## config.mk

```make
export PLATFORM = asap7
export DESIGN_NAME = router_fsm
export DESIGN_NICKNAME = d
export VERILOG_FILES = /design/src/rtl/router_pkg.sv /design/src/rtl/router_fsm.sv
export SDC_FILE = /design/constraint.sdc
export NUM_CORES = 1
export LEC_CHECK = 0
export ABC_AREA = 1
export ABC_CLOCK_PERIOD_IN_PS = 250
export BUFFER_PORTS_ARGS = -buffer_cell BUFx2_ASAP7_75t_R
export CORE_UTILIZATION = 46
export CORNER = TC
export CTS_CLUSTER_DIAMETER = 5
export CTS_CLUSTER_SIZE = 12
export DETAILED_ROUTE_END_ITERATION = 8
export PLACE_DENSITY_LB_ADDON = 0.12
export SLEW_MARGIN = 15
export SYNTH_ARGS = -nofsm -noshare
export SYNTH_HDL_FRONTEND = slang
export SYNTH_SLANG_ARGS = --single-unit
```

## constraint.sdc

```tcl
# times in ps, capacitances in fF
create_clock -name clk -period 250 [get_ports clk]
set_clock_uncertainty 20 [all_clocks]
set_input_delay 50 -clock clk [delete_from_list [all_inputs] [get_ports clk]]
set_output_delay 50 -clock clk [all_outputs]
set_load 2 [all_outputs]
```

## src/rtl/router_pkg.sv

```systemverilog
// Shared types and constants for the router input-side control.
// State encoding, invalid header address and FIFO count.
package router_pkg;

  localparam int FIFO_N = 3;
  localparam logic [1:0] ADDR_INVALID = 2'd3;

  typedef enum logic [2:0] {
    DECODE_ADDRESS,
    LOAD_FIRST_DATA,
    LOAD_DATA,
    FIFO_FULL_STATE,
    LOAD_AFTER_FULL,
    LOAD_PARITY,
    CHECK_PARITY_ERROR,
    WAIT_TILL_EMPTY
  } state_t;

  // Pick one per-FIFO flag by address; the invalid address selects nothing.
  function automatic logic fifo_sel(
    input logic [FIFO_N-1:0] v,
    input logic [1:0]        a
  );
    logic r;
    r = 1'b0;
    case (a)
      2'd0:    r = v[0];
      2'd1:    r = v[1];
      2'd2:    r = v[2];
      default: r = 1'b0;
    endcase
    return r;
  endfunction

endpackage

```

## src/rtl/router_fsm.sv

```systemverilog
// Packet control FSM for the 1x3 router input side.
// Optional invalid-header counter: define ROUTER_FSM_DROP_CNT_EN.
module router_fsm
  import router_pkg::*;
#(
  parameter int ADDR_W = 2
) (
  input  logic              clk,
  input  logic              resetn,
  input  logic              pkt_valid,
  input  logic [ADDR_W-1:0] data_in,
  input  logic              fifo_full,
  input  logic              fifo_empty_0,
  input  logic              fifo_empty_1,
  input  logic              fifo_empty_2,
  input  logic              soft_reset_0,
  input  logic              soft_reset_1,
  input  logic              soft_reset_2,
  input  logic              parity_done,
  input  logic              low_pkt_valid,
  output logic              detect_add,
  output logic              lfd_state,
  output logic              ld_state,
  output logic              laf_state,
  output logic              full_state,
  output logic              write_enb_reg,
  output logic              rst_int_reg,
  output logic              busy,
  output logic [7:0]        drop_cnt
);

  state_t            state;
  state_t            state_nx;
  logic [ADDR_W-1:0] addr_q;
  logic [FIFO_N-1:0] empty_v;
  logic [FIFO_N-1:0] sreset_v;
  logic              hdr_ok;
  logic              hdr_bad;
  logic              in_dec;
  logic              sreset_sel;

  assign empty_v  = {fifo_empty_2, fifo_empty_1, fifo_empty_0};
  assign sreset_v = {soft_reset_2, soft_reset_1, soft_reset_0};

  assign in_dec  = (state == DECODE_ADDRESS);
  assign hdr_bad = in_dec && pkt_valid
                && (data_in == ADDR_W'(ADDR_INVALID));
  assign hdr_ok  = in_dec && pkt_valid
                && (data_in != ADDR_W'(ADDR_INVALID));

  assign sreset_sel = fifo_sel(sreset_v, 2'(addr_q));

  // State register and header address latch
  always_ff @(posedge clk or negedge resetn) begin
    if (!resetn) begin
      state  <= DECODE_ADDRESS;
      addr_q <= '0;
    end else begin
      state <= state_nx;
      if (hdr_ok)
        addr_q <= data_in;
    end
  end

  // Next-state; selected-FIFO soft reset overrides everything
  always_comb begin
    state_nx = state;
    if (!in_dec && sreset_sel) begin
      state_nx = DECODE_ADDRESS;
    end else begin
      case (state)
        DECODE_ADDRESS: begin
          if (hdr_ok)
            state_nx = fifo_sel(empty_v, 2'(data_in))
                     ? LOAD_FIRST_DATA
                     : WAIT_TILL_EMPTY;
        end
        LOAD_FIRST_DATA:
          state_nx = LOAD_DATA;
        LOAD_DATA: begin
          if (fifo_full)
            state_nx = FIFO_FULL_STATE;
          else if (!pkt_valid)
            state_nx = LOAD_PARITY;
        end
        FIFO_FULL_STATE: begin
          if (!fifo_full)
            state_nx = LOAD_AFTER_FULL;
        end
        LOAD_AFTER_FULL: begin
          if (parity_done)
            state_nx = DECODE_ADDRESS;
          else if (low_pkt_valid)
            state_nx = LOAD_PARITY;
          else
            state_nx = LOAD_DATA;
        end
        LOAD_PARITY:
          state_nx = CHECK_PARITY_ERROR;
        CHECK_PARITY_ERROR:
          state_nx = fifo_full ? FIFO_FULL_STATE
                               : DECODE_ADDRESS;
        WAIT_TILL_EMPTY: begin
          if (fifo_sel(empty_v, 2'(addr_q)))
            state_nx = LOAD_FIRST_DATA;
        end
        default:
          state_nx = DECODE_ADDRESS;
      endcase
    end
  end

  // Moore output decode from the registered state
  always_comb begin
    detect_add    = (state == DECODE_ADDRESS);
    lfd_state     = (state == LOAD_FIRST_DATA);
    ld_state      = (state == LOAD_DATA);
    laf_state     = (state == LOAD_AFTER_FULL);
    full_state    = (state == FIFO_FULL_STATE);
    rst_int_reg   = (state == CHECK_PARITY_ERROR);
    write_enb_reg = (state == LOAD_DATA)
                 || (state == LOAD_PARITY)
                 || (state == LOAD_AFTER_FULL);
    busy          = !((state == DECODE_ADDRESS)
                 ||   (state == LOAD_DATA));
  end

`ifdef ROUTER_FSM_DROP_CNT_EN
  logic [7:0] drop_q;

  // Saturating count of invalid-address headers
  always_ff @(posedge clk or negedge resetn) begin
    if (!resetn)
      drop_q <= '0;
    else if (hdr_bad && (drop_q != 8'hff))
      drop_q <= drop_q + 8'd1;
  end

  assign drop_cnt = drop_q;
`else
  logic unused_bad;
  assign unused_bad = hdr_bad;
  assign drop_cnt   = '0;
`endif

endmodule

```

==> flow_metrics.tcl, run 1 <==
set metrics [dict create \
    overflow 0 \
    rsz0062_at_grt "yes" \
    finalWirelength_microns 247 \
    initial_core_util 0.4725 \
    grt_usage 0.06294 \
    timing.hold.ws_ps 2.086 \
    die_w_microns 6.953 \
    syn_avg_cell_area_sq_um 0.1106 \
    ys_warn_count 1 \
    synthesis.instances 102 \
    core_sq_um 23.88 \
    layout_common_cells "BUFx3, BUFx2, BUFx6f" \
    finish.utilization 0.7411 \
    drc 0 \
    wl_per_cell_microns 1.300 \
    grt_max_degree 8 \
    worstSetupPathType "flop to primary output" \
    grt_pass1_vias 991 \
    dr.pass1.iters 2 \
    layout-drive-gt1-share 0.4740 \
    ys_seq_area_frac 0.1680 \
    placement.cell_area_sq_um 14.20 \
    htree_levels 1 \
    viasPerCell 5.121 \
    rows 18 \
    setup_slack_ps -17.13 \
    clockBufferDepth 2 \
    clk_pin_slew_ps 13 \
    nets 169 \
    maxSlewHeadroom 0.8626 \
    cts_sinks 5 \
    die_area_sq_um 48.34 \
    drt_iter0_drc 7 \
    port_buffers 21 \
    cts_made_buffers 3 \
    power.total_mw 0.4978 \
    slew_violations 0 \
    max-cap-violations 0 \
    critPathSlowestCell "DFFASRHQNx1" \
    regArea_sq_um 1.895 \
    design_area_sq_um 17.70 \
    synth_top_cell_by_area "DFFASRHQNx1" \
    cts_root_buffer "BUFx2" \
    cp.arrival_ps 197 \
    crit_chain "BUFx6f -> BUFx6f -> NAND2x2 -> NOR2x2 -> BUFx6f" \
    antenna_cells 0 \
    final_antenna_net_count 0 \
    path_max_fanout 3 \
    crit_required_ps 180 \
    status "finished, violations left" \
    cts_tree "done" \
    vias 973 \
    hpwl_microns 181.2 \
    slowest_delay_ps 60 \
    ir_drop_v 0.01066 \
    clk_latency_ps 36 \
    dieHeight_microns 6.953 \
    fin_crit_sh 1.069 \
    layout_commonest_cell "BUFx3" \
    violations "negative setup slack" \
    synth-seq-cells 5 \
    fmax_mhz 3743 \
    synth.area.top_cells "DFFASRHQNx1, NAND3x1, NOR2x1" \
    syn2layout_area_growth_pct 56.85 \
    final_cell_count_no_fill 190 \
    synthDominantCellAreaShare 0.1680 \
    worstMarginPinSlew_ps 43.97 \
    place_congestion 0.4962 \
    leakage_nw 15.19 \
    fin_tns_setup_ps -109.5 \
    grt_first_pass_wirelength_microns 403 \
    ios 30 \
    ys_types 24 \
    crit_top_cell "BUFx6f" \
    multi_input_area_sq_um 7.786 \
    finalHoldViolations 0 \
    fin_crit_ps 267.1 \
    worst_setup_path_start_kind "flop" \
    setup_viol 10 \
    hold_class "primary input to asynchronous set/reset pin" \
    dp_slack_ps -2.472 \
    syn_area_sq_um 11.29 \
    end_kind "primary output" \
    fill_cells 126 \
    dp_cells 166 \
    powerDensity_mw_per_mm2 28130 \
]
cells in the mapped netlist, drive strengths merged:
cell type and count:
AOI22 1, NOR3 3, AND3 2, NAND3 11
OR3 2, OAI21 8, TIELO 1, TIEHI 1
DFFASRHQN 5, AOI21 3, INV 19, NAND2 11
AND2 1, BUF 13, AO21 4, NOR2 16
OA211 1
power by group:
group	internal (mW)	leakage (nW)	total (mW)	switching (mW)
clock	0.0160	0.273	0.0260	0.0100
sequential	0.0405	0.846	0.0484	0.00792
combinational	0.211	14.1	0.423	0.212
total	0.268	15.2	0.498	0.230
final cells by class:
type / count / share of cell area
inverters: 19 / 0.05354
clock buffers: 4 / 0.01647
well taps: 36 / 0.05931
tie cells: 13 / 0.03213
flip-flops and latches: 5 / 0.1071
multi-input cells: 63 / 0.4399
repair buffers: 50 / 0.2916
logic make-up (layout without fill, tap and decap cells):
kind of cell           Yosys count  in the layout  synth area share
AO/OA/AOI/OAI                   17             17            0.1680
buffers and inverters           32             73            0.1886
flip-flops                       5              5            0.1680
other                            2             13          0.007752
AND/OR/NAND/NOR                 46             46            0.4677
path summary, 6_finish.rpt:
check                             end        from  slack, ps  cells after the start
min reg2reg                 addr_q[1]   addr_q[1]         72                      3
min                          state[2]      resetn          2                      2
max in group asynchronous    state[0]      resetn        193                      2
min in group clk            addr_q[0]  data_in[0]         21                      2
max                        detect_add    state[2]        -17                      5
max reg2reg                  state[0]    state[1]        -13                      9
state kept, by name (all words and copies together) (netlist names):
register	cells
state	3
addr_q	2
per-layer routing:
| layer | vias to the layer above | routed length (microns) | global-route usage |
|---|---|---|---|
| M4 | 17 | 23 | 0.02126 |
| M5 | 0 | 14 | 0.03130 |
| M3 | 58 | 119 | 0.1223 |
| M7 | - | 0 | 0 |
| M2 | 501 | 90 | 0.1340 |
| M6 | 0 | 0 | 0 |
| M1 | 397 | - | - |
what timing repair did:
action	CTS	global route
cloned	0	0
setup buffers	12	7
endpoints found under the hold margin	5	0
pin swaps	4	4
gates resized for setup	22	10
setup endpoints to repair	9	11
hold buffers	1	0
critical path: cells and delay by family (launching register included):
kind / cells / cell delay, ps
flip-flops: 1 / 60
AND/OR/NAND/NOR: 2 / 34
buffers and inverters: 3 / 66
Note: power is estimated with default switching activity, not from simulation.
==> run 2, diff against run 1 <==
--- a/config.mk
+++ b/config.mk
@@ -8,12 +8,15 @@
 export ABC_AREA = 1
 export ABC_CLOCK_PERIOD_IN_PS = 250
 export BUFFER_PORTS_ARGS = -buffer_cell BUFx2_ASAP7_75t_R
-export CORE_UTILIZATION = 46
+export CELL_PAD_IN_SITES_DETAIL_PLACEMENT = 1
+export CELL_PAD_IN_SITES_GLOBAL_PLACEMENT = 2
+export CORE_UTILIZATION = 27
 export CORNER = TC
 export CTS_CLUSTER_DIAMETER = 5
 export CTS_CLUSTER_SIZE = 12
 export DETAILED_ROUTE_END_ITERATION = 8
 export PLACE_DENSITY_LB_ADDON = 0.12
+export SKIP_LAST_GASP = 1
 export SLEW_MARGIN = 15
 export SYNTH_ARGS = -nofsm -noshare
 export SYNTH_HDL_FRONTEND = slang
==> run 2 against run 1 <==
First-iteration DRC count fell by 86%. Global-route usage fell by 1.6 points. The run still ends with negative setup slack unresolved. Combinational power fell by 6.4%. Total power fell by 4.5%. Clock-buffer cell count did not move. Largest cell class unchanged. Sequential power rose by 9.7%. Clock power rose by 2%. Utilization fell by 30 points.
==> flow_metrics.tcl, run 2 (synthesis gave the netlist of run 1 again) <==
set metrics [dict create \
    hold_class "primary input to asynchronous set/reset pin" \
    dieHeight_microns 8.464 \
    final_antenna_net_count 0 \
    grt_busiest_layer "M2" \
    slew_violations 0 \
    grt_usage 0.04698 \
    syn2layout_area_growth_pct 55.55 \
    r2r_start "state[1]" \
    vias 946 \
    dr.pass1.iters 2 \
    startpoint "state[1]" \
    cp.arrival_ps 208 \
    crit_required_ps 180 \
    nets 168 \
    core_sq_um 39.91 \
    wl_per_cell_microns 1.312 \
    layout-drive-gt1-share 0.4641 \
    fmax_mhz 3596 \
    fill_cells 274 \
    powerDensity_mw_per_mm2 27070 \
    finalHoldViolations 0 \
    clk_pin_slew_ps 13 \
    htree_levels 1 \
    top_regs "state x3, addr_q x2" \
    drc 0 \
    setup_viol 13 \
    worstMarginPinSlew_ps 64.93 \
    grt_use_m2 0.09514 \
    cts_sinks 5 \
    use_m4 0.02041 \
    power.total_mw 0.4752 \
    path_max_fanout 4 \
    rsz0062_at_grt "yes" \
    hpwl_microns 214.8 \
    timing.hold.ws_ps 2.910 \
    finalWirelength_microns 261 \
    status "finished, violations left" \
    rows 23 \
    worstSetupPathType "flop to primary output" \
    leakage_nw 14.49 \
    worst_setup_path_start_kind "flop" \
    cts_made_buffers 3 \
    viasPerCell 4.754 \
    clk_latency_ps 36 \
    ir_drop_v 0.005662 \
    max-cap-violations 0 \
    grt_pass1_vias 964 \
    dp_slack_ps -9.471 \
    die_w_microns 8.464 \
    grt_max_degree 8 \
    cts_root_buffer "BUFx2" \
    initial_core_util 0.2828 \
    place_congestion 0.4705 \
    regMostFlops "state" \
    drt_iter0_drc 1 \
    setup_slack_ps -28.06 \
    fin_crit_ps 278.1 \
    layout_commonest_cell "BUFx3" \
    finish.utilization 0.4399 \
    end_kind "primary output" \
    die_area_sq_um 71.64 \
    maxSlewHeadroom 0.7971 \
    port_buffers 21 \
    ios 30 \
    largest_reg_flops 3 \
    cts_tree "done" \
    m3_usage 0.08986 \
    fin_crit_sh 1.112 \
    grt_first_pass_wirelength_microns 411 \
    worstRegToRegCells 9 \
    rr_endpoint "state[0]" \
    clockBufferDepth 2 \
    r2r_slack_ps -18 \
    overflow 0 \
    antenna_cells 0 \
    violations "negative setup slack" \
    layout_common_cells "BUFx3, BUFx2, NOR2x1, INVx1, BUFx6f" \
]
==> run 2: critical path: stages, from the launching register on <==
cell,delay [ps]
DFFASRHQNx1,71
INVx2,21
NAND3x2,24
INVx2,11
AO21x1,24
BUFx3,20
==> run 2: area by class of cell <==
| class | instances | area [sq um] | area share |
|---|---|---|---|
| Clock buffer | 4 | 0.2916 | 0.01661 |
| Inverter | 19 | 0.9623 | 0.05482 |
| Sequential cell | 5 | 1.895 | 0.1080 |
| Tie cell | 13 | 0.5686 | 0.03239 |
| Timing Repair Buffer | 49 | 4.826 | 0.2749 |
| Multi-Input combinational cell | 63 | 7.669 | 0.4369 |
| Tap cell | 46 | 1.341 | 0.07641 |
==> run 2: repair_timing <==
action / in CTS / in global routing
resized for setup: 11 / 13
endpoints found under the hold margin: 5 / 0
pin swaps: 2 / 6
endpoints found under the setup margin: 11 / 13
hold buffers: 1 / 0
setup buffers: 9 / 7
==> run 2: report_power, final <==
part / internal (mW) / switching (mW) / leakage (nW)
clock: 0.0160 / 0.0103 / 0.273
combinational: 0.196 / 0.200 / 13.4
sequential: 0.0406 / 0.0126 / 0.846
total: 0.252 / 0.223 / 14.5
==> run 2: metal layers <==
layer  part of all wire  vias up  wire [microns]
M1                    -      395               -
M2                 0.37      492              97
M3                 0.49       39             128
M4                0.069       20              18
M5                0.061        0              16
M6                    0        0               0
M7                    0        -               0
==> run 2: how the worst max path moves through the flow <==
stage / slack (ps) / end / cells past startpoint
finish: -28 / write_enb_reg / 5
global route: -37 / write_enb_reg / 5
CTS: -30 / write_enb_reg / 5
detailed placement: -9 / state[0] / 8
global placement: -6 / state[0] / 8
floorplan: -11 / state[2] / 8
==> run 2: stage by stage <==
stage | setup TNS (ps) | cell area (sq um) | std cells
after floorplan | -16.44 | 11.80 | 113
after global placement | -6.369 | 14.81 | 179
after detailed placement | -13.90 | 14.81 | 179
after CTS | -234.3 | 16.56 | 193
after global routing | -311.0 | 17.55 | 199
final | -207.2 | 17.55 | 199
==> run 3, diff against run 2 <==
--- a/config.mk
+++ b/config.mk
@@ -7,7 +7,7 @@
 export LEC_CHECK = 0
 export ABC_AREA = 1
 export ABC_CLOCK_PERIOD_IN_PS = 250
-export BUFFER_PORTS_ARGS = -buffer_cell BUFx2_ASAP7_75t_R
+export BUFFER_PORTS_ARGS = -buffer_cell BUFx4_ASAP7_75t_R
 export CELL_PAD_IN_SITES_DETAIL_PLACEMENT = 1
 export CELL_PAD_IN_SITES_GLOBAL_PLACEMENT = 2
 export CORE_UTILIZATION = 27
==> run 3 against run 2 <==
The flow still finishes with violations (negative setup slack). Maximum frequency up 3.9%. Sequential share of layout area down 0.87 points. Setup slack better by 10 ps. Critical path depth up 5. Total power up 11%. Die area unchanged. Final area up 8.7%.
==> flow_metrics.tcl, run 3 (synthesis gave the netlist of run 1 again) <==
set metrics [dict create \
    fin_crit_sh 1.071 \
    clk_latency_ps 35 \
    grt_pass1_vias 1000 \
    place_congestion 0.4784 \
    worst_setup_path_start_kind "flop" \
    placement.cell_area_sq_um 15.48 \
    power.total_mw 0.5276 \
    setup_viol 13 \
    finish.utilization 0.4783 \
    crit_family "simple AND/OR/NAND/NOR gates" \
    dr.pass1.iters 2 \
    clockBufferDepth 2 \
    leakage_nw 17.06 \
    rsz0062_at_grt "yes" \
    largest_reg_flops 3 \
    ir_drop_v 0.006403 \
    clk_pin_slew_ps 12 \
    crit_chain "INVx2 -> BUFx6f -> NOR2x2 -> BUFx6f -> NAND2x2 -> NAND2x2 -> NOR2x1 -> NAND2x1 -> NOR2x1 -> NOR2x2" \
    worstSetupPathType "flop to flop" \
    status "finished, violations left" \
    crit_required_ps 248 \
    wl_per_cell_microns 1.337 \
    nets 174 \
    cts_tree "done" \
    finalWirelength_microns 274 \
    final_antenna_net_count 0 \
    critPathSlowestCell "DFFASRHQNx1" \
    syn2layout_area_growth_pct 69.12 \
    core_sq_um 39.91 \
    setup_slack_ps -17.68 \
    port_buffers 21 \
    timing.hold.ws_ps 5.555 \
    fin_tns_setup_ps -149.7 \
    fmax_mhz 3736 \
    die_area_sq_um 71.64 \
    finalHoldViolations 0 \
    rr_endpoint "state[0]" \
    hpwl_microns 226.3 \
    cp.arrival_ps 265 \
    hold_class "primary input to asynchronous set/reset pin" \
    initial_core_util 0.2828 \
    cts_sinks 5 \
    slew_violations 0 \
    fin_crit_ps 267.7 \
    die_w_microns 8.464 \
    cts_root_buffer "BUFx2" \
    slowest_delay_ps 66 \
    worstRegToRegCells 10 \
    max-cap-violations 0 \
    maxSlewHeadroom 0.8709 \
    regMostFlops "state" \
    grt_max_degree 7 \
    end_kind "flop" \
    layout_common_cells "BUFx6f, BUFx3, INVx1, BUFx4, NOR2x1" \
    path_max_fanout 3 \
    worstMarginPinSlew_ps 41.31 \
    antenna_cells 0 \
    startpoint "state[1]" \
    drc 0 \
    r2r_start "state[1]" \
    violations "negative setup slack" \
    top_regs "state x3, addr_q x2" \
    fill_cells 287 \
    dieHeight_microns 8.464 \
    viasPerCell 4.702 \
    grt_usage 0.05181 \
    layout-drive-gt1-share 0.4843 \
    worst-path-buf-inv 3 \
    ios 30 \
    drt_iter0_drc 6 \
    r2r_slack_ps -18 \
    design_area_sq_um 19.09 \
    htree_levels 1 \
    cts_made_buffers 3 \
    powerDensity_mw_per_mm2 27650 \
    grt_first_pass_wirelength_microns 449 \
    overflow 0 \
    vias 964 \
    rows 23 \
    layout_commonest_cell "BUFx6f" \
]
## run 3: report_power, final
group,total (mW),internal [mW],switching [mW]
clock network,0.0255,0.0160,0.00951
logic,0.454,0.235,0.219
registers,0.0480,0.0405,0.00748
total,0.528,0.291,0.236
## run 3: worst max path at each step
stage | to | slack (ps) | cells after the start
floorplan | state[2] | -11 | 8
global placement | state[0] | 0.7 | 9
detailed placement | state[0] | -1 | 9
CTS | state[0] | -18 | 11
global route | state[0] | -27 | 11
finish | state[0] | -18 | 10
## run 3: layout make-up
type	instances	area [sq um]	share of cell area
Clock buffer	4	0.2916	0.01528
Inverter	19	0.9477	0.04966
Multi-Input combinational cell	63	7.786	0.4079
Sequential cell	5	1.895	0.09931
Tap cell	46	1.341	0.07028
Tie cell	13	0.5686	0.02979
Timing Repair Buffer	55	6.255	0.3277
## run 3: stage by stage
stage | std cells | worst slack, ps
global route | 205 | -27.03
finish | 205 | -17.68
global placement | 179 | 0.6859
floorplan | 113 | -10.90
detailed placement | 179 | -1.303
CTS | 202 | -18.05
## run 3: what timing repair did
item,CTS,global route
hold buffers,1,0
setup buffers,18,3
pin swaps,13,11
endpoints found under the hold margin,5,0
endpoints found under the setup margin,9,13
gates resized for setup,23,3
## run 3: per-layer routing
metal  wire length [microns]  up-vias  global-route usage
M7                         0        -                   0
M6                         0        0                   0
M2                       107      499              0.1117
M1                         -      407                   -
M3                       128       39             0.09958
M4                        17       19             0.01441
M5                        20        0             0.02836
